Note: the PDK is modified. The flow below ran on IHP SG13G2 with a modified .lib file, in which the cells' delays, pin capacitances and power were randomly rescaled. The results are therefore not those of the original IHP SG13G2. The other PDK files (.lef, .gds, wire RC) are unchanged.

### config.mk
export PLATFORM = ihp-sg13g2
export DESIGN_NAME = issue_queue_scheduler
export DESIGN_NICKNAME = d
export VERILOG_FILES = /design/src/rtl/issue_queue_scheduler.sv
export SDC_FILE = /design/constraint.sdc
export NUM_CORES = 1
export LEC_CHECK = 0
export ABC_AREA = 1
export BUFFER_PORTS_ARGS = -buffer_cell sg13g2_buf_2
export CORE_UTILIZATION = 65
export CTS_CLUSTER_DIAMETER = 80
export DETAILED_ROUTE_END_ITERATION = 7
export LIB_FILES = /design/modified/sg13g2_stdcell_typ_1p20V_25C.lib
export PLACE_DENSITY = 0.91
export SYNTH_ARGS = -nofsm -noshare
export SYNTH_HDL_FRONTEND = slang
export SYNTH_SLANG_ARGS = --single-unit
### constraint.sdc
create_clock -name clk -period 1.2 [get_ports clk]
set_input_delay 0.06 -clock clk [delete_from_list [all_inputs] [get_ports clk]]
set_output_delay 0.06 -clock clk [all_outputs]
set_load 0.1 [all_outputs]
### src/rtl/issue_queue_scheduler.sv
// DEPTH-entry issue queue: allocation, tag wakeup, age-matrix oldest-ready select, valid/ready issue.
// Optional ISSUE_QUEUE_PERF_EN adds saturating full-stall and issue counters.
module issue_queue_scheduler #(
  parameter int DEPTH = 4,
  parameter int TAG_W = 6,
  parameter int IDX_W = $clog2(DEPTH)
) (
  input  logic             clk,
  input  logic             reset,
  input  logic             flush,
  input  logic             dispatch_valid,
  output logic             dispatch_ready,
  input  logic [TAG_W-1:0] dispatch_dest_tag,
  input  logic [TAG_W-1:0] dispatch_src0_tag,
  input  logic             dispatch_src0_rdy,
  input  logic [TAG_W-1:0] dispatch_src1_tag,
  input  logic             dispatch_src1_rdy,
  input  logic             wakeup_valid,
  input  logic [TAG_W-1:0] wakeup_tag,
  output logic             issue_valid,
  input  logic             issue_ready,
  output logic [IDX_W-1:0] issue_entry,
  output logic [TAG_W-1:0] issue_dest_tag,
  output logic [IDX_W:0]   occupancy
`ifdef ISSUE_QUEUE_PERF_EN
  ,
  output logic [31:0]      perf_full_stall_cnt,
  output logic [31:0]      perf_issue_cnt
`endif
);

  localparam logic [IDX_W:0] DEPTH_C = (IDX_W+1)'(DEPTH);

  typedef enum logic [0:0] {
    ST_SELECT = 1'b0,
    ST_HOLD   = 1'b1
  } state_e;

  state_e           state_r;
  state_e           state_nxt_s;

  logic [DEPTH-1:0] valid_r;
  logic [DEPTH-1:0] src0_rdy_r;
  logic [DEPTH-1:0] src1_rdy_r;
  logic [TAG_W-1:0] src0_tag_r [DEPTH];
  logic [TAG_W-1:0] src1_tag_r [DEPTH];
  logic [TAG_W-1:0] dest_tag_r [DEPTH];
  logic [DEPTH-1:0] age_r      [DEPTH];

  logic             issue_valid_r;
  logic [IDX_W-1:0] issue_entry_r;
  logic [TAG_W-1:0] issue_dest_tag_r;
  logic [IDX_W:0]   occupancy_r;

  logic             dispatch_ready_s;
  logic             dispatch_fire_s;
  logic             handshake_s;
  logic             hold_s;
  logic [IDX_W-1:0] alloc_idx_s;
  logic [DEPTH-1:0] ready_s;
  logic [DEPTH-1:0] grant_s;
  logic             grant_any_s;
  logic [IDX_W-1:0] grant_idx_s;
  logic             load_s;
  logic             drop_s;

  assign dispatch_ready_s = (occupancy_r < DEPTH_C);
  assign dispatch_fire_s  = dispatch_valid && dispatch_ready_s;
  assign handshake_s      = issue_valid_r && issue_ready;
  assign hold_s           = (state_r == ST_HOLD);

  assign dispatch_ready   = dispatch_ready_s;
  assign issue_valid      = issue_valid_r;
  assign issue_entry      = issue_entry_r;
  assign issue_dest_tag   = issue_dest_tag_r;
  assign occupancy        = occupancy_r;

  // Lowest-index free entry, from pre-edge valid bits.
  always_comb begin
    alloc_idx_s = '0;
    for (int i = DEPTH - 1; i >= 0; i--) begin
      alloc_idx_s = valid_r[i] ? alloc_idx_s : IDX_W'(i);
    end
  end

  // Ready vector; the entry currently held on the issue port never re-competes.
  always_comb begin
    ready_s = '0;
    for (int i = 0; i < DEPTH; i++) begin
      ready_s[i] = valid_r[i] & src0_rdy_r[i] & src1_rdy_r[i]
                 & ~(hold_s && (issue_entry_r == IDX_W'(i)));
    end
  end

  // Oldest-ready grant: an entry wins when no older ready entry exists.
  always_comb begin
    logic [DEPTH-1:0] older_v;
    older_v = '0;
    grant_s = '0;
    for (int i = 0; i < DEPTH; i++) begin
      older_v = '0;
      for (int j = 0; j < DEPTH; j++) begin
        older_v[j] = ready_s[j] & age_r[j][i] & (j != i);
      end
      grant_s[i] = ready_s[i] & ~(|older_v);
    end
  end

  // One-hot grant to index.
  always_comb begin
    grant_any_s = |grant_s;
    grant_idx_s = '0;
    for (int i = 0; i < DEPTH; i++) begin
      grant_idx_s = grant_s[i] ? IDX_W'(i) : grant_idx_s;
    end
  end

  // Issue FSM next-state and latch/drop decisions.
  always_comb begin
    state_nxt_s = state_r;
    load_s      = 1'b0;
    drop_s      = 1'b0;
    if (flush) begin
      state_nxt_s = ST_SELECT;
      drop_s      = 1'b1;
    end else begin
      case (state_r)
        ST_SELECT: begin
          if (grant_any_s) begin
            state_nxt_s = ST_HOLD;
            load_s      = 1'b1;
          end else begin
            state_nxt_s = ST_SELECT;
          end
        end
        ST_HOLD: begin
          if (issue_ready && grant_any_s) begin
            state_nxt_s = ST_HOLD;
            load_s      = 1'b1;
          end else if (issue_ready) begin
            state_nxt_s = ST_SELECT;
            drop_s      = 1'b1;
          end else begin
            state_nxt_s = ST_HOLD;
          end
        end
        default: begin
          state_nxt_s = ST_SELECT;
          drop_s      = 1'b1;
        end
      endcase
    end
  end

  // FSM state register.
  always_ff @(posedge clk or negedge reset) begin
    if (!reset) begin
      state_r <= ST_SELECT;
    end else begin
      state_r <= state_nxt_s;
    end
  end

  // Registered issue port.
  always_ff @(posedge clk or negedge reset) begin
    if (!reset) begin
      issue_valid_r    <= 1'b0;
      issue_entry_r    <= '0;
      issue_dest_tag_r <= '0;
    end else if (flush) begin
      issue_valid_r    <= 1'b0;
      issue_entry_r    <= '0;
      issue_dest_tag_r <= '0;
    end else if (load_s) begin
      issue_valid_r    <= 1'b1;
      issue_entry_r    <= grant_idx_s;
      issue_dest_tag_r <= dest_tag_r[grant_idx_s];
    end else if (drop_s) begin
      issue_valid_r    <= 1'b0;
    end
  end

  // Entry storage: wakeup, insert with bypass, and retire on issue handshake.
  always_ff @(posedge clk or negedge reset) begin
    if (!reset) begin
      valid_r    <= '0;
      src0_rdy_r <= '0;
      src1_rdy_r <= '0;
      for (int i = 0; i < DEPTH; i++) begin
        src0_tag_r[i] <= '0;
        src1_tag_r[i] <= '0;
        dest_tag_r[i] <= '0;
        age_r[i]      <= '0;
      end
    end else if (flush) begin
      valid_r    <= '0;
      src0_rdy_r <= '0;
      src1_rdy_r <= '0;
      for (int i = 0; i < DEPTH; i++) begin
        age_r[i] <= '0;
      end
    end else begin
      for (int i = 0; i < DEPTH; i++) begin
        if (wakeup_valid && valid_r[i] && (src0_tag_r[i] == wakeup_tag)) begin
          src0_rdy_r[i] <= 1'b1;
        end
        if (wakeup_valid && valid_r[i] && (src1_tag_r[i] == wakeup_tag)) begin
          src1_rdy_r[i] <= 1'b1;
        end
      end
      if (dispatch_fire_s) begin
        valid_r[alloc_idx_s]    <= 1'b1;
        dest_tag_r[alloc_idx_s] <= dispatch_dest_tag;
        src0_tag_r[alloc_idx_s] <= dispatch_src0_tag;
        src1_tag_r[alloc_idx_s] <= dispatch_src1_tag;
        src0_rdy_r[alloc_idx_s] <= dispatch_src0_rdy
                                 | (wakeup_valid && (dispatch_src0_tag == wakeup_tag));
        src1_rdy_r[alloc_idx_s] <= dispatch_src1_rdy
                                 | (wakeup_valid && (dispatch_src1_tag == wakeup_tag));
        age_r[alloc_idx_s]      <= '0;
        for (int j = 0; j < DEPTH; j++) begin
          age_r[j][alloc_idx_s] <= (IDX_W'(j) != alloc_idx_s) ? valid_r[j] : 1'b0;
        end
      end
      // Retirement is applied last so it overrides any age bit just set toward it.
      if (handshake_s) begin
        valid_r[issue_entry_r] <= 1'b0;
        age_r[issue_entry_r]   <= '0;
        for (int j = 0; j < DEPTH; j++) begin
          age_r[j][issue_entry_r] <= 1'b0;
        end
      end
    end
  end

  // Occupancy tracks dispatches minus issue handshakes.
  always_ff @(posedge clk or negedge reset) begin
    if (!reset) begin
      occupancy_r <= '0;
    end else if (flush) begin
      occupancy_r <= '0;
    end else begin
      case ({dispatch_fire_s, handshake_s})
        2'b10:   occupancy_r <= occupancy_r + (IDX_W+1)'(1);
        2'b01:   occupancy_r <= occupancy_r - (IDX_W+1)'(1);
        default: occupancy_r <= occupancy_r;
      endcase
    end
  end

`ifdef ISSUE_QUEUE_PERF_EN
  logic [31:0] perf_full_stall_cnt_r;
  logic [31:0] perf_issue_cnt_r;

  assign perf_full_stall_cnt = perf_full_stall_cnt_r;
  assign perf_issue_cnt      = perf_issue_cnt_r;

  // Saturating performance counters; intentionally survive flush.
  always_ff @(posedge clk or negedge reset) begin
    if (!reset) begin
      perf_full_stall_cnt_r <= 32'd0;
      perf_issue_cnt_r      <= 32'd0;
    end else begin
      if (dispatch_valid && !dispatch_ready_s && (perf_full_stall_cnt_r != 32'hFFFF_FFFF)) begin
        perf_full_stall_cnt_r <= perf_full_stall_cnt_r + 32'd1;
      end
      if (handshake_s && (perf_issue_cnt_r != 32'hFFFF_FFFF)) begin
        perf_issue_cnt_r <= perf_issue_cnt_r + 32'd1;
      end
    end
  end
`endif

endmodule

### ihp-sg13g2_excerpts/config.mk
# Some lines of ihp-sg13g2/config.mk
# The design's config.mk overrides what is set with ?=.
export DONT_USE_CELLS += \
sg13g2_lgcp_1 \
sg13g2_sighold \
sg13g2_slgcp_1 \
sg13g2_dfrbp_2
export IO_PLACER_V ?= Metal2
export IO_PLACER_H ?= Metal3
export MIN_ROUTING_LAYER    ?= Metal2
export MAX_ROUTING_LAYER    ?= Metal5
### ihp-sg13g2_excerpts/tech.lef
# Some lines of ihp-sg13g2/lef/sg13g2_tech.lef
LAYER Metal1
  TYPE ROUTING ;
  DIRECTION HORIZONTAL ;
  PITCH 0.42 ;
  WIDTH 0.16 ;
END Metal1
LAYER Metal2
  TYPE ROUTING ;
  DIRECTION VERTICAL ;
  PITCH 0.48 ;
  WIDTH 0.20 ;
END Metal2
LAYER Metal3
  TYPE ROUTING ;
  DIRECTION HORIZONTAL ;
  PITCH 0.42 ;
  WIDTH 0.20 ;
END Metal3
LAYER Metal4
  TYPE ROUTING ;
  DIRECTION VERTICAL ;
  PITCH 0.48 ;
  WIDTH 0.20 ;
END Metal4
LAYER Metal5
  TYPE ROUTING ;
  DIRECTION HORIZONTAL ;
  PITCH 0.42 ;
  WIDTH 0.20 ;
END Metal5
# Some lines of ihp-sg13g2/lef/sg13g2_stdcell.lef
SITE CoreSite
  CLASS CORE ;
  SIZE 0.48 BY 3.78 ;
END CoreSite
### ihp-sg13g2_excerpts/setRC.tcl
# Some lines of ihp-sg13g2/setRC.tcl
# Resistance in kohm and capacitance in pF, per um of wire. Final timing uses extracted values instead.
set_layer_rc -layer Metal2 -resistance 2.53519E-03 -capacitance 1.69121E-04
set_layer_rc -layer Metal3 -resistance 1.54329E-03 -capacitance 1.82832E-04
set_layer_rc -layer Metal4 -resistance 6.31424E-04 -capacitance 1.66454E-04
set_layer_rc -layer Metal5 -resistance 6.84051E-04 -capacitance 8.57431E-05
set_wire_rc -signal -resistance 2.07259E-03 -capacitance 1.73072E-04
set_wire_rc -clock -resistance 2.48603E-03 -capacitance 1.44812E-04
### ihp-sg13g2_excerpts/modified/cells.lib
/* modified .lib (not the original values) */
/* Excerpt of the modified library that the flow read. It holds, for a selection of cell families,
   the type with the most instances after synthesis of run 1. It also covers part of the worst setup
   path after layout of run 1. Some of that path's arcs have their delay table, with only the index
   points near the path's slews and loads. Of an arc's conditions, only those that set its delay on
   the path are kept. Further tables are examples, with their first few index points only. Other
   cells, attributes and tables are omitted. */
/* /design/modified/sg13g2_stdcell_typ_1p20V_25C.lib (modified) */
library (sg13g2_stdcell_typ_1p20V_25C) {
  delay_model : table_lookup;
  capacitive_load_unit (1,pf);
  leakage_power_unit : "1pW";
  time_unit : "1ns";
  voltage_unit : "1V";
  nom_voltage : 1.2;
  power_lut_template (POWER_7x7ds1) {
    variable_1 : input_transition_time;
    variable_2 : total_output_net_capacitance;
  }
  lu_table_template (TIMING_DELAY_7x7ds1) {
    variable_1 : input_net_transition;
    variable_2 : total_output_net_capacitance;
  }
  power_lut_template (passive_POWER_7x1ds1) {
    variable_1 : input_transition_time;
  }
  cell (sg13g2_a22oi_1) {
    area : 10.8486;
    cell_leakage_power : 236.071;
    pin (Y) {
      direction : "output";
      function : "!((A1*A2)+(B1*B2))";
      max_capacitance : 0.3;
      timing () {
        related_pin : "A1";
        timing_sense : negative_unate;
        timing_type : combinational;
        cell_rise (TIMING_DELAY_7x7ds1) {
          index_1 ("0.0186, 0.0966, 0.174");
          index_2 ("0.001, 0.0234, 0.039");
          values ( \
            "0.0378527, 0.129885, 0.193019", \
            "0.0574196, 0.153199, 0.216594", \
            "0.0690554, 0.172605, 0.236567" \
          );
        }
      }
    }
    pin (A1) {
      direction : "input";
      capacitance : 0.00353812;
    }
    pin (A2) {
      direction : "input";
      capacitance : 0.00352909;
    }
    pin (B1) {
      direction : "input";
      capacitance : 0.00346317;
    }
    pin (B2) {
      direction : "input";
      capacitance : 0.00343754;
    }
  }
  cell (sg13g2_and3_1) {
    area : 12.7008;
    cell_leakage_power : 168.661;
    pin (X) {
      direction : "output";
      function : "(A*B*C)";
      max_capacitance : 0.3;
      timing () {
        related_pin : "A";
        timing_sense : positive_unate;
        timing_type : combinational;
        cell_rise (TIMING_DELAY_7x7ds1) {
          index_1 ("0.0186, 0.0966, 0.174");
          index_2 ("0.001, 0.0234, 0.039");
          values ( \
            "0.0638293, 0.117511, 0.148724", \
            "0.086407, 0.140451, 0.171869", \
            "0.102843, 0.157976, 0.18941" \
          );
        }
      }
    }
    pin (A) {
      direction : "input";
      capacitance : 0.00261179;
    }
    pin (B) {
      direction : "input";
      capacitance : 0.00258984;
    }
    pin (C) {
      direction : "input";
      capacitance : 0.00259815;
    }
  }
  cell (sg13g2_buf_1) {
    area : 7.2576;
    pin (X) {
      direction : "output";
      function : "A";
      max_capacitance : 0.3;
      timing () {
        related_pin : "A";
        timing_sense : positive_unate;
        timing_type : combinational;
        cell_rise (TIMING_DELAY_7x7ds1) {
          index_1 ("0.0186, 0.0966, 0.174, 0.3294");
          index_2 ("0.0234, 0.039, 0.0648");
          values ( \
            "0.0991709, 0.136646, 0.198504", \
            "0.128336, 0.165872, 0.227633", \
            "0.14687, 0.184335, 0.2462", \
            "0.174325, 0.21172, 0.273305" \
          );
        }
      }
    }
    pin (A) {
      direction : "input";
      capacitance : 0.0024671;
    }
  }
  cell (sg13g2_buf_4) {
    area : 14.5152;
    cell_leakage_power : 357.595;
    pin (X) {
      direction : "output";
      function : "A";
      max_capacitance : 1.2;
    }
    pin (A) {
      direction : "input";
      capacitance : 0.00403534;
    }
  }
  cell (sg13g2_dfrbpq_1) {
    area : 48.9888;
    cell_leakage_power : 612.619;
    pin (Q) {
      direction : "output";
      function : "IQ";
      max_capacitance : 0.3;
      timing () {
        related_pin : "CLK";
        timing_sense : non_unate;
        timing_type : rising_edge;
        cell_fall (TIMING_DELAY_7x7ds1) {
          index_1 ("0.0186, 0.0966, 0.174");
          index_2 ("0.0234, 0.039, 0.0648, 0.108");
          values ( \
            "0.1422, 0.165737, 0.204584, 0.269588", \
            "0.16786, 0.19149, 0.230317, 0.295218", \
            "0.185033, 0.208637, 0.247451, 0.312351" \
          );
        }
      }
    }
    pin (CLK) {
      direction : "input";
      capacitance : 0.00296356;
      internal_power () {
        rise_power (passive_POWER_7x1ds1) {
          index_1 ("0.0186, 0.0966, 0.174");
          values ( \
            "0.0129248, 0.0124728, 0.0125037" \
          );
        }
      }
    }
    pin (D) {
      direction : "input";
      capacitance : 0.00151899;
    }
    pin (RESET_B) {
      direction : "input";
      capacitance : 0.00544273;
    }
    ff (IQ,IQN) {
      clear : "RESET_B'";
      clocked_on : "CLK";
      next_state : "D";
    }
  }
  cell (sg13g2_inv_1) {
    area : 5.4432;
    cell_leakage_power : 78.754;
    pin (Y) {
      direction : "output";
      function : "!(A)";
      max_capacitance : 0.3;
      timing () {
        related_pin : "A";
        timing_sense : negative_unate;
        timing_type : combinational;
        cell_rise (TIMING_DELAY_7x7ds1) {
          index_1 ("0.0186, 0.0966");
          index_2 ("0.001, 0.0234");
          values ( \
            "0.0121332, 0.0500892", \
            "0.0235017, 0.0751536" \
          );
        }
      }
    }
    pin (A) {
      direction : "input";
      capacitance : 0.00235131;
    }
  }
  cell (sg13g2_nand2_1) {
    area : 7.2576;
    cell_leakage_power : 154.367;
    pin (Y) {
      direction : "output";
      function : "!(A*B)";
      max_capacitance : 0.3;
      internal_power () {
        related_pin : "B";
        rise_power (POWER_7x7ds1) {
          index_1 ("0.0186, 0.0966, 0.174");
          index_2 ("0.001, 0.0234");
          values ( \
            "0.00374039, 0.0040233", \
            "0.00344787, 0.00376227", \
            "0.00367095, 0.00364402" \
          );
        }
      }
    }
    pin (A) {
      direction : "input";
      capacitance : 0.0026262;
    }
    pin (B) {
      direction : "input";
      capacitance : 0.00271009;
    }
  }
  cell (sg13g2_nand3_1) {
    area : 9.072;
    pin (Y) {
      direction : "output";
      function : "!(A*B*C)";
      max_capacitance : 0.3;
      timing () {
        related_pin : "A";
        timing_sense : negative_unate;
        timing_type : combinational;
        cell_fall (TIMING_DELAY_7x7ds1) {
          index_1 ("0.0186, 0.0966, 0.174");
          index_2 ("0.001, 0.0234, 0.039, 0.0648");
          values ( \
            "0.0281149, 0.115356, 0.174916, 0.273224", \
            "0.0444292, 0.138932, 0.198831, 0.297374", \
            "0.0548052, 0.161491, 0.222575, 0.321302" \
          );
        }
      }
    }
    pin (A) {
      direction : "input";
      capacitance : 0.00262059;
    }
    pin (B) {
      direction : "input";
      capacitance : 0.00273864;
    }
    pin (C) {
      direction : "input";
      capacitance : 0.00271104;
    }
  }
  cell (sg13g2_nor2_1) {
    area : 7.2576;
    cell_leakage_power : 85.4112;
    pin (Y) {
      direction : "output";
      function : "!(A+B)";
      max_capacitance : 0.3;
    }
    pin (A) {
      direction : "input";
      capacitance : 0.00331434;
    }
    pin (B) {
      direction : "input";
      capacitance : 0.00318178;
    }
  }
  cell (sg13g2_nor2_2) {
    area : 10.8864;
    pin (Y) {
      direction : "output";
      function : "!(A+B)";
      max_capacitance : 0.3;
      timing () {
        related_pin : "B";
        timing_sense : negative_unate;
        timing_type : combinational;
        cell_fall (TIMING_DELAY_7x7ds1) {
          index_1 ("0.0186, 0.0966");
          index_2 ("0.001, 0.0234, 0.039");
          values ( \
            "0.011064, 0.0266618, 0.0364307", \
            "0.0216346, 0.0487479, 0.0612864" \
          );
        }
      }
    }
    pin (A) {
      direction : "input";
      capacitance : 0.00632562;
    }
    pin (B) {
      direction : "input";
      capacitance : 0.00610871;
    }
  }
  cell (sg13g2_o21ai_1) {
    area : 9.072;
    cell_leakage_power : 129.173;
    pin (Y) {
      direction : "output";
      function : "!((A1+A2)*B1)";
      max_capacitance : 0.3;
      timing () {
        related_pin : "B1";
        timing_sense : negative_unate;
        timing_type : combinational;
        when : "(!A1 * A2)";
        cell_rise (TIMING_DELAY_7x7ds1) {
          index_1 ("0.0186, 0.0966");
          index_2 ("0.001, 0.0234");
          values ( \
            "0.0199206, 0.0789359", \
            "0.0379939, 0.111915" \
          );
        }
      }
      internal_power () {
        related_pin : "B1";
        rise_power (POWER_7x7ds1) {
          index_1 ("0.0186, 0.0966, 0.174");
          index_2 ("0.001, 0.0234, 0.039");
          values ( \
            "0.00207137, 0.00269951, 0.00269018", \
            "0.00188378, 0.00241082, 0.00245849", \
            "0.00206514, 0.0022339, 0.00240067" \
          );
        }
      }
    }
    pin (A1) {
      direction : "input";
      capacitance : 0.0032704;
    }
    pin (A2) {
      direction : "input";
      capacitance : 0.00324038;
    }
    pin (B1) {
      direction : "input";
      capacitance : 0.00311334;
    }
  }
  cell (sg13g2_xnor2_1) {
    area : 14.5152;
    cell_leakage_power : 391.482;
    pin (Y) {
      direction : "output";
      function : "!(A^B)";
      max_capacitance : 0.3;
      timing () {
        related_pin : "A";
        timing_sense : non_unate;
        timing_type : combinational;
        cell_rise (TIMING_DELAY_7x7ds1) {
          index_1 ("0.0186, 0.0966");
          index_2 ("0.001, 0.0234, 0.039");
          values ( \
            "0.0429729, 0.147268, 0.218314", \
            "0.0647309, 0.172681, 0.244014" \
          );
        }
      }
    }
    pin (A) {
      direction : "input";
      capacitance : 0.004385;
    }
    pin (B) {
      direction : "input";
      capacitance : 0.00396888;
    }
  }
}
The following results are with the modified .lib, not the original.
# [Yosys cells after proc, flatten, opt, wreduce, memory -nomap -nowiden]
# Cells that the tools add are included.
[classes] n_lt_le_gt_ge=10 addsub=2 n_eq_ne=18 n_mux=82 n_bitwise=54 reduce_logical=36
[ops] cell="24-bit bitwise mux" count=3
[ops] cell="16-bit 2-to-1 mux" count=4
[ops] cell="6-bit == test" count=10
[ops] cell="4-bit 2-to-1 mux" count=10
[ops] cell="1-bit 2-to-1 mux" count=36
[ops] cell="16-bit AND" count=2
[ops] cell="16-bit NOT" count=2
[ops] cell="6-bit 2-to-1 mux" count=5
[ops] cell="1-bit AND" count=28
[ops] cell="1-bit logical AND" count=25
[ops] cell="4-bit bitwise mux" count=6
[ops] cell="4-bit AND" count=5
[ops] cell="4-bit demux with 2-bit select" count=2
[ops] cell="2-bit 2-to-1 mux" count=8
[ops] cell="6-bit binary-select mux with 2-bit select" count=1
[ops] cell="6-bit demux with 2-bit select" count=1
[ops] cell="3-bit OR reduction" count=4
[ops] cell="1-bit NOT" count=10
[ops] cell="3-bit greater-or-equal comparator (second input constant)" count=3
[ops] cell="2-bit NOT with 3-bit output" count=3
[ops] cell="2-bit == test (second input constant)" count=3
[ops] cell="2-bit by 3-bit < comparator with 1-bit output (second input constant)" count=2
[ops] cell="3-bit by 1-bit < comparator with 1-bit output (second input constant)" count=2
[ops] cell="3-bit case mux with 2 select lines" count=1
[ops] cell="other kinds (18)" count=26
[word_totals] register_bits=113 input_bits=32 output_inout_bits=13 wordCells=226

# [Depth between registers and ports, before layout]
# Gate-level depths: netlist of run 1.
[logic_depth] depth_word=18 mapped_depth=16 ltp_nobuf=14

# [Worst setup path after synthesis of run 1]
# OpenSTA, ideal clock, no wires.
[synth_path] kind="register -> register" startpoint="register issue_entry_r[0] (netlist: issue_entry[0])" endpoint="register issue_dest_tag_r[3] (netlist: issue_dest_tag[3])" synth_period_minus_slack_ns=1.014 t_arrival_ns=0.937 path_stages_with_launch=16 required_ns=1.122 path_buffers=2 setup_time_ns=0.078 slack_ns=0.186 cell_sequence="dfrbpq_1 -> buf_8 -> nand3_1 -> inv_2 -> nor2_2 -> nand2_1 -> nand2_1 -> nor2_2 -> nor2_2 -> nand2_2 -> nand2_2 -> buf_8 -> nand2_2 -> nand2_1 -> nor2b_2 -> nor2b_2"
[synth_via] elab_chain_cells=17 word_cells_on_any_way=56 classes_between="eq/ne: 3; mux: 12; bitwise: 29; reduce/logical: 12"
[synth_lines] element="start: declaration" line_no="51" source="logic [IDX_W-1:0] issue_entry_r;"
[synth_lines] element="start signal: assignment" line_no="176" source="issue_entry_r <= grant_idx_s;"
[synth_lines] element="2-bit == test / 2-bit logical NOT (equally long branches)" line_no="91" source="& ~(hold_s && (issue_entry_r == IDX_W'(i)));"
[synth_lines] element="1-bit logical AND" line_no="91"
[synth_lines] element="1-bit NOT" line_no="91"
[synth_lines] element="1-bit AND" line_no="91"
[synth_lines] element="1-bit AND" line_no="103" source="older_v[j] = ready_s[j] & age_r[j][i] & (j != i);"
[synth_lines] element="3-bit OR reduction" line_no="105" source="grant_s[i] = ready_s[i] & ~(|older_v);"
[synth_lines] element="1-bit NOT" line_no="105"
[synth_lines] element="1-bit AND" line_no="105"
[synth_lines] element="1-bit 2-to-1 mux" line_no="114" source="grant_idx_s = grant_s[i] ? IDX_W'(i) : grant_idx_s;"
[synth_lines] element="2-bit 2-to-1 mux (2 in series)" line_no="114"
[synth_lines] element="2-bit NOT with 3-bit output (not written as such)" line_no="177" source="issue_dest_tag_r <= dest_tag_r[grant_idx_s];"
[synth_lines] element="6-bit binary-select mux with 2-bit select" line_no="177"
[synth_lines] element="6-bit 2-to-1 mux (not written as such) (2 in series)" line_no="177"
[synth_lines] element="6-bit 2-to-1 mux" line_no="174" source="end else if (load_s) begin"
[synth_lines] element="6-bit 2-to-1 mux" line_no="170" source="end else if (flush) begin"
[synth_lines] element="end signal: assignment" line_no="177"
[synth_lines] element="end: declaration" line_no="52" source="logic [TAG_W-1:0] issue_dest_tag_r;"
# Several ways; a longest one is shown, not always the timed one. The select of a mux whose other input is x is not followed.
# A chain may end at the register's enable or synchronous reset.

# [Worst setup path after layout of run 1]
[layout_path] startpoint="register valid_r[3]" endpoint="register dest_tag_r[21] (netlist name)"
[layout_via] elab_chain_cells=10 word_cells_on_any_way=11 classes_between="order compare: 2; mux: 7; bitwise: 1; reduce/logical: 1"
[layout_lines] element="start: declaration" line_no="42" source="logic [DEPTH-1:0] valid_r;"
[layout_lines] element="start signal: assignment" line_no="186" source="valid_r <= '0;"
[layout_lines] element="start signal: assignment" line_no="196" source="valid_r <= '0;"
[layout_lines] element="start signal: indexed assignment" line_no="212" source="valid_r[alloc_idx_s] <= 1'b1;"
[layout_lines] element="2-bit 2-to-1 mux (*) (4 in series)" line_no="82" source="alloc_idx_s = valid_r[i] ? alloc_idx_s : IDX_W'(i);"
[layout_lines] element="2-bit NOT with 3-bit output (not written as such) (*)" line_no="213" source="dest_tag_r[alloc_idx_s] <= dispatch_dest_tag;"
[layout_lines] element="3-bit greater-or-equal comparator (not written as such) / 3-bit by 1-bit < comparator with 1-bit output (equally long branches)" line_no="213"
[layout_lines] element="1-bit logical AND (not written as such)" line_no="213"
[layout_lines] element="6-bit 2-to-1 mux (not written as such)" line_no="213"
[layout_lines] element="6-bit demux with 2-bit select (*)" line_no="213"
[layout_lines] element="24-bit bitwise mux (*)" line_no="213"
[layout_lines] element="end signal: indexed assignment" line_no="213"
[layout_lines] element="end: declaration" line_no="47" source="logic [TAG_W-1:0] dest_tag_r [DEPTH];"
# Mark *: on every way between the ends. The rest lies on a longest branch, timed or not.

# [Use of the excerpt's cells after synthesis of run 1]
[synth_cells_by_type] cell="nand2_1" count=147 total_area_um2=1066.9
[synth_cells_by_type] cell="dfrbpq_1" count=109 total_area_um2=5339.8
[synth_cells_by_type] cell="o21ai_1" count=89 total_area_um2=807.4
[synth_cells_by_type] cell="inv_1" count=81 total_area_um2=440.9
[synth_cells_by_type] cell="nor2_1" count=60 total_area_um2=435.5
[synth_cells_by_type] cell="nand3_1" count=24 total_area_um2=217.7
[synth_cells_by_type] cell="xnor2_1" count=22 total_area_um2=319.3
[synth_cells_by_type] cell="a22oi_1" count=20 total_area_um2=217.0
[synth_cells_by_type] cell="buf_4" count=15 total_area_um2=217.7
[synth_cells_by_type] cell="nor2_2" count=11 total_area_um2=119.8
[synth_cells_by_type] cell="buf_1" count=8 total_area_um2=58.1
[synth_cells_by_type] cell="and3_1" count=1 total_area_um2=12.7
[synth_cells_by_type] cell="other types (18)" count=134 total_area_um2=1446.1
[synth_cells_by_type] cell="total" count=721 total_area_um2=10698.8

# [Slew, load and delay along the final worst setup path of run 1]
# With extracted wires. A load is pins plus wire; the timer also models wire resistance, so a delay can differ from the table's value at that load.
[layout_path_start] kind="register -> register" launch_clock_arrival_ns=0.2923
[layout_arcs] cell="dfrbpq_1" pins="CLK to Q" edges="rise to fall" input_wire_delay_ns=0.0000 input_slew_ns=0.0329 fanout=8 output_load_pF=0.0410 arc_delay_ns=0.1732
[layout_arcs] cell="nand2_1" pins="B to Y" edges="fall to rise" input_wire_delay_ns=0.0003 input_slew_ns=0.0888 fanout=1 output_load_pF=0.0037 arc_delay_ns=0.0379
[layout_arcs] cell="nand3_1" pins="A to Y" edges="rise to fall" input_wire_delay_ns=0.0000 input_slew_ns=0.0268 fanout=4 output_load_pF=0.0308 arc_delay_ns=0.1458
[layout_arcs] cell="nand2_1" pins="A to Y" edges="fall to rise" input_wire_delay_ns=0.0004 input_slew_ns=0.1717 fanout=3 output_load_pF=0.0174 arc_delay_ns=0.0851
[layout_arcs] cell="nor2_2" pins="B to Y" edges="rise to fall" input_wire_delay_ns=0.0002 input_slew_ns=0.0703 fanout=2 output_load_pF=0.0126 arc_delay_ns=0.0300
[layout_arcs] cell="nand2_1" pins="A to Y" edges="fall to rise" input_wire_delay_ns=0.0002 input_slew_ns=0.0214 fanout=3 output_load_pF=0.0221 arc_delay_ns=0.0540
[layout_arcs] cell="buf_1" pins="A to X" edges="rise to rise" input_wire_delay_ns=0.0003 input_slew_ns=0.0677 fanout=7 output_load_pF=0.0339 arc_delay_ns=0.1425
[layout_arcs] cell="buf_1" pins="A to X" edges="rise to rise" input_wire_delay_ns=0.0005 input_slew_ns=0.1237 fanout=7 output_load_pF=0.0345 arc_delay_ns=0.1613
[layout_arcs] cell="nand2_1" pins="A to Y" edges="rise to fall" input_wire_delay_ns=0.0004 input_slew_ns=0.1258 fanout=1 output_load_pF=0.0081 arc_delay_ns=0.0616
[layout_arcs] cell="o21ai_1" pins="B1 to Y" edges="fall to rise" input_wire_delay_ns=0.0001 input_slew_ns=0.0467 fanout=1 output_load_pF=0.0085 arc_delay_ns=0.0480
[layout_path_end] t_arrival_ns=1.2342 required_ns=1.3994 slack_ns=0.1652

The following results are with the modified .lib, not the original.
==> impl_metrics.yaml, run 1 <==
synthesis:
  synth_fp_nets: 753
  ys_seq_area_share_pct: 49.9
  syn-cell-area_um2: 10700
  synthDistinctLibCells: 30
  yosysWarnings: 1
  syn_inst: 721
  avgSynthCellArea_um2: 14.8
  ys_ff_latch: 109
hold_path:
  holdPathStages: 6
  hp-class: "in2reg"
flow_run:
  maxCapViolCount: 0
route:
  drc: 0
  wire_per_inst_um: 27.7
  wl_metal3_um: 9750
  drt-initial-drc-count: 411
  drt-pass1-iter-count: 5
  dr_total_vias: 5644
  ant_nets: 0
  top_layer: "Metal5"
  wl_metal4_um: 2310
  routed_wl_um: 23000
  via_per_inst: 6.78
  wl_metal2_um: 10900
sta:
  worst_slew_pin_slew_ps: 244
  timing.final.crit_period_ps: 1030
  rsz0062_at_grt: "no"
  finalHoldViolations: 0
  clock_skew_ps: 4.53
  fin_tns_setup_ps: 0
  setup_viol: 0
  fin_hold_ws_ps: 48.6
  maxSlewHeadroom_pct: 90.3
  fmax_mhz: 966
  final_max_slew_viol_count: 0
  drv_fanout: 1
  fin_crit_sh_pct: 86.2
placement:
  placedCellCount: 788
  place_hpwl_um: 16900
  gp_congestion: 0.572
  port_buffers: 44
global_route:
  grt_use_total_pct: 12.1
  grt_overflow_total: 0
  first_global_vias: 5440
  grt_start_max_net_pins: 17
  antenna_found_initial: 0
  grt_pass1_wl_um: 36600
clock_tree:
  clkSinkCount: 109
  cts.clk_slew.worst_paths_ps: 30
  clockRootBuffer: "buf_4"
  cts_tree: "done"
  cts_setup_buffers: 0
  clock_latency_ps: 290
  cts_buffer_depth: 2
  cts_resized: 0
  h-tree-depth: 4
  cts_buffers: 17
floorplan:
  fp-row-count: 33
  die_x_um: 163
  boundaryPins: 45
  dieHeight_um: 163
  n_tap_cell: 0
  initial_core_util_pct: 67.2
  dieArea_um2: 26700
  core_area_um2: 15900
pwr:
  clkPwrFrac_pct: 17.1
  power.leakage_nw: 382
  finalPower_w: 0.0130
  powerDensity_nw_per_um2: 1090
  max-vdd-ir-drop_mv: 11.6
  power.switching_w: 0.00273
  power_frac_comb_pct: 20.3
  seqPwrFrac_pct: 62.7
  switching_share_pct: 21.0
  power.internal_w: 0.0103
run_status:
  violations: "max-fanout violations"
  run_status: "complete, but fails checks"
setup_path:
  reg2reg_depth: 9
  crit_path_end_kind: "flip-flop"
  path_max_fanout: 8
  arrival_ps: 1230
  required_ps: 1400
  cp-start-kind: "flip-flop"
  path_class: "reg2reg"
layout:
  nNetsFinal: 863
  drive_above_1_share_pct: 12.5
  layout_common_cells: "147 x nand2_1, 109 x dfrbpq_1, 89 x o21ai_1"
  antenna_cells: 0
  stdcell_count: 832
  final_common_cell: "nand2_1"
  areaGrowthSynthToFinish_pct: 11.3
==> critical path: stages, from the launching register on <==
cell,delay (ps)
dfrbpq_1,170
nand2_1,40
nand3_1,150
nand2_1,90
nor2_2,30
nand2_1,50
buf_1,140
buf_1,160
nand2_1,60
o21ai_1,50
==> cells in the mapped netlist <==
library cell / count / area [um2]
and2_1: 1 / 9.07
nand4_1: 9 / 98.0
a22oi_1: 20 / 217
nor4_1: 6 / 65.3
nand2_1: 147 / 1070
nand2_2: 6 / 65.3
dfrbpq_1: 109 / 5340
o21ai_1: 89 / 807
nand3b_1: 2 / 25.4
nand3_1: 24 / 218
nor3_1: 26 / 236
inv_1: 81 / 441
buf_1: 8 / 58.1
a21oi_1: 20 / 181
buf_2: 3 / 27.2
a221oi_1: 4 / 58.1
nor2_2: 11 / 120
xor2_1: 11 / 160
a21o_1: 2 / 25.4
nor2b_2: 6 / 76.2
inv_2: 6 / 43.5
buf_8: 5 / 118
nor2_1: 60 / 435
nand2b_1: 20 / 181
nor2b_1: 5 / 45.4
nand2b_2: 1 / 14.5
xnor2_1: 22 / 319
buf_4: 15 / 218
nor3_2: 1 / 16.3
and3_1: 1 / 12.7
==> stage by stage <==
step,instance area (um2),util (%),worst slack [ps]
6_report,11900,74.8,165
5_1_grt,11900,74.8,106
4_1_cts,11900,74.8,240
3_5_place_dp,11100,69.7,244
3_3_place_gp,11100,69.7,297
2_1_floorplan,10700,-,186
==> registers in the layout (all words and copies together) (netlist names) <==
name and count:
src0_rdy_r 4, age_r 12, issue_dest_tag 6, hold_s 1, src1_tag_r 24, issue_valid 1, occupancy 3, dest_tag_r 24
src1_rdy_r 4, issue_entry 2, valid_r 4, src0_tag_r 24
==> path summary, 6_finish.rpt <==
| kind | startpoint | endpoint | slack, ps |
|---|---|---|---|
| min in group asynchronous | reset | dest_tag_r[6]$_DFFE_PN0P_ | 260 |
| setup / recovery | valid_r[3]$_DFF_PN0_ | dest_tag_r[21]$_DFFE_PN0P_ | 170 |
| setup reg to reg | valid_r[3]$_DFF_PN0_ | dest_tag_r[21]$_DFFE_PN0P_ | 170 |
| hold / removal | wakeup_tag[2] | src0_rdy_r[1]$_DFF_PN0_ | 50 |
| hold reg to reg | issue_dest_tag[4]$_DFFE_PN0P_ | issue_dest_tag[4]$_DFFE_PN0P_ | 190 |
| max in group asynchronous | reset | valid_r[1]$_DFF_PN0_ | 530 |
==> metal layers <==
metal   global-route usage, %  up-vias
Metal4                   1.51       20
Metal1                      -     2647
Metal3                   17.6      388
Metal5                  0.176        -
Metal2                   30.7     2589
==> cell families after synthesis <==
group	Yosys count	synth area share (%)
buffers and inverters	118	8.46
and+or+nand+nor	326	25.1
AOI/OAI and AO/OA	135	12.1
DFF	109	49.9
xor gates and xnor gates	33	4.48
==> power by group through the flow <==
stage	registers [W]	clock network (W)	logic, W
floorplan	0.00816	0	0.00180
global placement	0.00811	0	0.00236
detailed placement	0.00816	0	0.00248
CTS	0.00811	0.00223	0.00255
global route	0.00822	0.00236	0.00283
finish	0.00814	0.00222	0.00263
==> area by class of cell <==
class,instances,area (um2)
multi-input combinational,494,4450
timing repair buffer,122,1220
clock buffer,20,419
sequential,109,5340
inverter,87,484
fill,638,4010
==> timing repair <==
action,CTS,global route
hold buffers,24,0
hold endpoints to repair,89,0
setup endpoints to repair,0,0
No activity file was read; power rests on OpenSTA's default activity.
==> run 2, diff against run 1 <==
--- a/config.mk
+++ b/config.mk
@@ -7,11 +7,13 @@
 export LEC_CHECK = 0
 export ABC_AREA = 1
 export BUFFER_PORTS_ARGS = -buffer_cell sg13g2_buf_2
-export CORE_UTILIZATION = 65
+export CORE_UTILIZATION = 60
 export CTS_CLUSTER_DIAMETER = 80
 export DETAILED_ROUTE_END_ITERATION = 7
 export LIB_FILES = /design/modified/sg13g2_stdcell_typ_1p20V_25C.lib
-export PLACE_DENSITY = 0.91
+export PLACE_DENSITY = 0.85
+export RECOVER_POWER = 25
+export SLEW_MARGIN = 30
 export SYNTH_ARGS = -nofsm -noshare
 export SYNTH_HDL_FRONTEND = slang
 export SYNTH_SLANG_ARGS = --single-unit
The following results are with the modified .lib, not the original.
==> impl_metrics.yaml, run 2 (same netlist as run 1, synthesis figures left out) <==
clock_tree:
  cts_buffer_depth: 2
  cts_resized: 0
  clock_latency_ps: 300
  clkSinkCount: 109
  cts.clk_slew.worst_paths_ps: 30
  h-tree-depth: 4
  cts_buffers: 17
  clockRootBuffer: "buf_4"
  cts_tree: "done"
pwr:
  max-vdd-ir-drop_mv: 11.9
  clkPwrFrac_pct: 17.2
  power_frac_comb_pct: 19.8
  powerDensity_nw_per_um2: 1080
  power.leakage_nw: 441
  switching_share_pct: 20.2
  seqPwrFrac_pct: 63.0
  power.internal_w: 0.0103
  power.switching_w: 0.00260
sta:
  clock_skew_ps: 4.50
  final_max_slew_viol_count: 0
  setup_ws_ps: 211
  fin_tns_setup_ps: 0
  rsz0062_at_grt: "no"
  drv_fanout: 1
  fin_crit_sh_pct: 82.4
  fmax_mhz: 1010
  worst_slew_pin_slew_ps: 231
  setup_viol: 0
  timing.final.crit_period_ps: 989
  finalHoldViolations: 0
  maxSlewHeadroom_pct: 90.8
layout:
  stdcell_count: 833
  seq_area_um2: 5340
  layout_common_cells: "147 x nand2_1, 109 x dfrbpq_1, 89 x o21ai_1"
  nNetsFinal: 864
  multiInputGateArea_um2: 4450
  fin_area_um2: 11900
  final_common_cell: "nand2_1"
  fillerInstances: 800
  antenna_cells: 0
  drive_above_1_share_pct: 11.5
  largest_registers: "dest_tag_r x24, src0_tag_r x24, src1_tag_r x24"
  areaGrowthSynthToFinish_pct: 11.1
run_status:
  run_status: "complete, but fails checks"
  violations: "max-fanout violations"
route:
  wire_per_inst_um: 25.8
  via_per_inst: 6.49
  top_layer: "Metal5"
  drt-initial-drc-count: 492
  wl_metal3_um: 9400
  ant_nets: 0
  wl_metal4_um: 1530
  drt-pass1-iter-count: 5
  routed_wl_um: 21500
  drc: 0
  dr_total_vias: 5410
  wl_metal2_um: 10500
floorplan:
  dieArea_um2: 28400
  n_tap_cell: 0
  core_area_um2: 17100
  fp-row-count: 34
  die_x_um: 169
  initial_core_util_pct: 62.6
  boundaryPins: 45
  dieHeight_um: 169
placement:
  preCtsSetupSlack_ps: 230
  placedCellCount: 790
  place_hpwl_um: 16700
  postPlaceCellArea_um2: 11100
  port_buffers: 44
  gp_congestion: 0.517
setup_path:
  crit_family: "simple AND/OR/NAND/NOR gates"
  required_ps: 1420
  path_class: "reg2reg"
  arrival_ps: 1210
  path_cells: "nand3_1, nor2_2, nand2_2, nor2_2, nor2_2, nand2_2, nand2_2, nand2_2, buf_1, nand2_1, nor2b_2, nor2_2"
  cp-start-kind: "flip-flop"
  crit_slowest_cell: "dfrbpq_1"
  path_max_fanout: 8
  crit_path_end_kind: "flip-flop"
  slowest_delay_ps: 180
  path_buf_inv: 1
hold_path:
  hp-class: "in2reg"
global_route:
  grt_start_max_net_pins: 17
  first_global_vias: 5510
  grt_pass1_wl_um: 35100
  grt_overflow_total: 0
  antenna_found_initial: 0
  grt_use_total_pct: 10.6
flow_run:
  maxCapViolCount: 0
run 2: worst min-delay path: cells and delay by family:
family | cells | cell delay [ps]
buffers and inverters | 2 | 60
AOI/OAI and AO/OA | 1 | 90
and+or+nand+nor | 2 | 60
run 2: area by class of cell:
class	count	share of cell area (%)
Sequential cell	109	44.9
Inverter	87	4.07
Clock buffer	20	3.53
Multi-Input combinational cell	494	37.4
Timing Repair Buffer	123	10.1
run 2: path summary, 6_finish.rpt:
kind	to	slack [ps]	from	depth (start not counted)
hold reg to reg	dest_tag_r[5]$_DFFE_PN0P_	190	dest_tag_r[5]$_DFFE_PN0P_	2
max in group asynchronous	src0_tag_r[12]$_DFFE_PN0P_	410	reset	4
setup reg to reg	issue_dest_tag[1]$_DFFE_PN0P_	210	valid_r[3]$_DFF_PN0_	12
setup / recovery	issue_dest_tag[1]$_DFFE_PN0P_	210	valid_r[3]$_DFF_PN0_	12
hold / removal	src0_rdy_r[1]$_DFF_PN0_	10	dispatch_src0_rdy	5
min in group asynchronous	dest_tag_r[1]$_DFFE_PN0P_	320	reset	2
run 2: power by group through the flow:
stage / Clock (W) / Sequential (W) / Combinational [W]
final: 0.00221 / 0.00809 / 0.00254
after global routing: 0.00236 / 0.00817 / 0.00277
after CTS: 0.00223 / 0.00808 / 0.00252
after detailed placement: 0 / 0.00813 / 0.00246
after global placement: 0 / 0.00809 / 0.00237
after floorplan: 0 / 0.00816 / 0.00180
run 2: timing repair:
action,CTS,global route
hold endpoints to repair,88,0
setup buffers,0,0
hold buffers,23,0
run 2: metrics by stage:
| stage | utilization (%) | power [W] | hold slack (ps) |
|---|---|---|---|
| detailed placement | 65.0 | 0.0106 | 186 |
| CTS | 69.7 | 0.0128 | 6.10 |
| finish | 69.6 | 0.0128 | 9.92 |
| floorplan | - | 0.00996 | 126 |
| global placement | 65.0 | 0.0105 | 182 |
| global route | 69.6 | 0.0133 | 9.27 |
run 2: routing by layer:
metal	GRT usage, %	vias up
Metal1	-	2644
Metal2	26.0	2499
Metal3	16.7	263
Metal4	0.980	4
Metal5	0	-
==> run 3, diff against run 2 <==
--- a/config.mk
+++ b/config.mk
@@ -7,11 +7,11 @@
 export LEC_CHECK = 0
 export ABC_AREA = 1
 export BUFFER_PORTS_ARGS = -buffer_cell sg13g2_buf_2
-export CORE_UTILIZATION = 60
+export CORE_UTILIZATION = 54
 export CTS_CLUSTER_DIAMETER = 80
 export DETAILED_ROUTE_END_ITERATION = 7
 export LIB_FILES = /design/modified/sg13g2_stdcell_typ_1p20V_25C.lib
-export PLACE_DENSITY = 0.85
+export PLACE_DENSITY = 0.81
 export RECOVER_POWER = 25
 export SLEW_MARGIN = 30
 export SYNTH_ARGS = -nofsm -noshare
==> constraint.sdc (replaced) <==
create_clock -name clk -period 0.85 [get_ports clk]
set_input_delay 0.0425 -clock clk [delete_from_list [all_inputs] [get_ports clk]]
set_output_delay 0.0425 -clock clk [all_outputs]
set_load 0.1 [all_outputs]
The following results are with the modified .lib, not the original.
==> impl_metrics.yaml, run 3 (same netlist as run 1, synthesis figures left out) <==
run_status:
  run_status: "complete, but fails checks"
  violations: "max-fanout violations"
route:
  via_per_inst: 6.45
  drt-initial-drc-count: 381
  drc: 0
  wl_metal2_um: 11300
  dr_total_vias: 5582
  wl_metal4_um: 1650
  routed_wl_um: 22800
  wl_metal3_um: 9850
  drt-pass1-iter-count: 4
  ant_nets: 0
  wire_per_inst_um: 26.4
layout:
  largest_registers: "dest_tag_r x24, src0_tag_r x24, src1_tag_r x24"
  final_util_pct: 66.2
  final_common_cell: "nand2_1"
  fillerInstances: 929
  layout_common_cells: "140 x nand2_1, 103 x dfrbpq_1, 91 x inv_1"
  nNetsFinal: 885
  drive_above_1_share_pct: 16.6
  fin_area_um2: 12600
  areaGrowthSynthToFinish_pct: 18.0
  antenna_cells: 0
setup_path:
  cp-start-kind: "flip-flop"
  required_ps: 1040
  timing.reg2reg.setup_slack_ps: 30
  path_cells: "buf_1, nor3_2, nor2_1, nand2_1, nand2_1, nor2_2, nor2_2, nand2_2, nand2_2, nand2_2, buf_1, nand2_1, nor2b_2, nor2_2"
  path_max_fanout: 8
  crit_path_end_kind: "flip-flop"
  path_class: "reg2reg"
  rr_endpoint: "issue_dest_tag[0]$_DFFE_PN0P_"
  crit_slowest_cell: "dfrbpq_2"
  rr_startpoint: "issue_entry[0]$_DFFE_PN0P_"
  arrival_ps: 1020
  reg2reg_depth: 14
  slowest_delay_ps: 140
global_route:
  grt_start_max_net_pins: 17
  antenna_found_initial: 0
  grt_use_total_pct: 9.95
  first_global_vias: 5360
  grt_overflow_total: 0
  grt_pass1_wl_um: 35500
clock_tree:
  clockRootBuffer: "buf_8"
  clock_latency_ps: 270
  cts_buffers: 17
  clkSinkCount: 109
  cts_buffer_depth: 2
  cts.clk_slew.worst_paths_ps: 30
  h-tree-depth: 4
  cts_tree: "done"
sta:
  timing.final.crit_period_ps: 824
  maxSlewHeadroom_pct: 91.7
  fin_tns_setup_ps: 0
  worst_slew_pin_slew_ps: 209
  setup_viol: 0
  final_max_slew_viol_count: 0
  drv_fanout: 1
  clock_skew_ps: 11.3
  fin_hold_ws_ps: 11.7
  finalHoldViolations: 0
  fin_crit_sh_pct: 96.9
  fmax_mhz: 1210
pwr:
  power.leakage_nw: 532
  powerDensity_nw_per_um2: 1620
  max-vdd-ir-drop_mv: 37.6
placement:
  place_hpwl_um: 17100
  gp_congestion: 0.502
  postPlaceCellArea_um2: 11300
  port_buffers: 44
floorplan:
  boundaryPins: 45
  fp-row-count: 36
  core_area_um2: 19100
  dieHeight_um: 176
  n_tap_cell: 0
  initial_core_util_pct: 56.1
  die_x_um: 176
  dieArea_um2: 30900
hold_path:
  hp-class: "in2reg"
  holdPathStages: 5
  holdCritStartpoint: "dispatch_valid"
  hold_end: "age_r[5]$_DFF_PN0_"
flow_run:
  maxCapViolCount: 0
==> run 3: cell types whose count changed in the layout (fill, tap and decap cells not counted), moves of 2 or more <==
cell	before	now
buf_16	0	16
nand2_1	147	140
inv_1	81	91
nor2_1	60	55
buf_1	54	49
dlygate4sd3_1	23	21
nand2_2	6	13
buf_4	3	10
dfrbpq_1	109	103
dfrbpq_2	0	6
buf_8	16	3
nor2_2	11	16
buf_2	47	65
==> run 3: layer usage <==
layer	GRT usage, %	part of all wire (%)	up-vias
Metal1	-	-	2701
Metal5	0	0.20	-
Metal3	15.5	43	305
Metal2	25.0	49	2566
Metal4	0.440	7.2	10
==> run 3: worst max-delay path by stage <==
stage	startpoint	to	slack (ps)
after floorplan	issue_entry[0]$_DFFE_PN0P_	issue_dest_tag[3]$_DFFE_PN0P_	-40
after global placement	valid_r[0]$_DFF_PN0_	src0_tag_r[1]$_DFFE_PN0P_	10
after detailed placement	valid_r[2]$_DFF_PN0_	issue_dest_tag[1]$_DFFE_PN0P_	-20
after CTS	valid_r[1]$_DFF_PN0_	issue_dest_tag[1]$_DFFE_PN0P_	7
after global routing	hold_s$_DFF_PN0_	issue_dest_tag[0]$_DFFE_PN0P_	-20
final	issue_entry[0]$_DFFE_PN0P_	issue_dest_tag[0]$_DFFE_PN0P_	30
==> run 3: report_power, final <==
part | internal, W | total (W) | switching, W
Clock | 0.00367 | 0.00527 | 0.00159
Sequential | 0.0108 | 0.0115 | 0.000723
Combinational | 0.00192 | 0.00372 | 0.00180
Total | 0.0164 | 0.0205 | 0.00412
==> run 3: critical path, delay by kind of cell (launching register included) <==
family,cells,cell delay [ps]
buf+inv,2,140
flops,1,140
simple gates,12,470
==> run 3: per-stage QoR <==
stage               cells  setup slack [ps]  total power (W)
floorplan             721             -37.8           0.0141
global placement      801              9.68           0.0149
detailed placement    801             -24.7           0.0150
CTS                   853              6.69           0.0204
global route          865             -24.6           0.0211
finish                865              26.4           0.0205
==> run 3: cell type report <==
type / instances / area [um2] / share of cell area [%]
Clock buffer: 20 / 777 / 6.15
Clock inverter: 11 / 59.9 / 0.474
Inverter: 87 / 486 / 3.85
Multi-Input combinational cell: 494 / 4500 / 35.6
Sequential cell: 109 / 5350 / 42.4
Timing Repair Buffer: 144 / 1450 / 11.5
==> run 3: timing repair <==
item                                   in CTS  in global routing
hold buffers                               21                  0
pin swaps                                   1                 10
endpoints found under the hold margin      79                  0
setup endpoints to repair                  35                 56
setup buffers                               0                 12
resized for setup                           8                 16
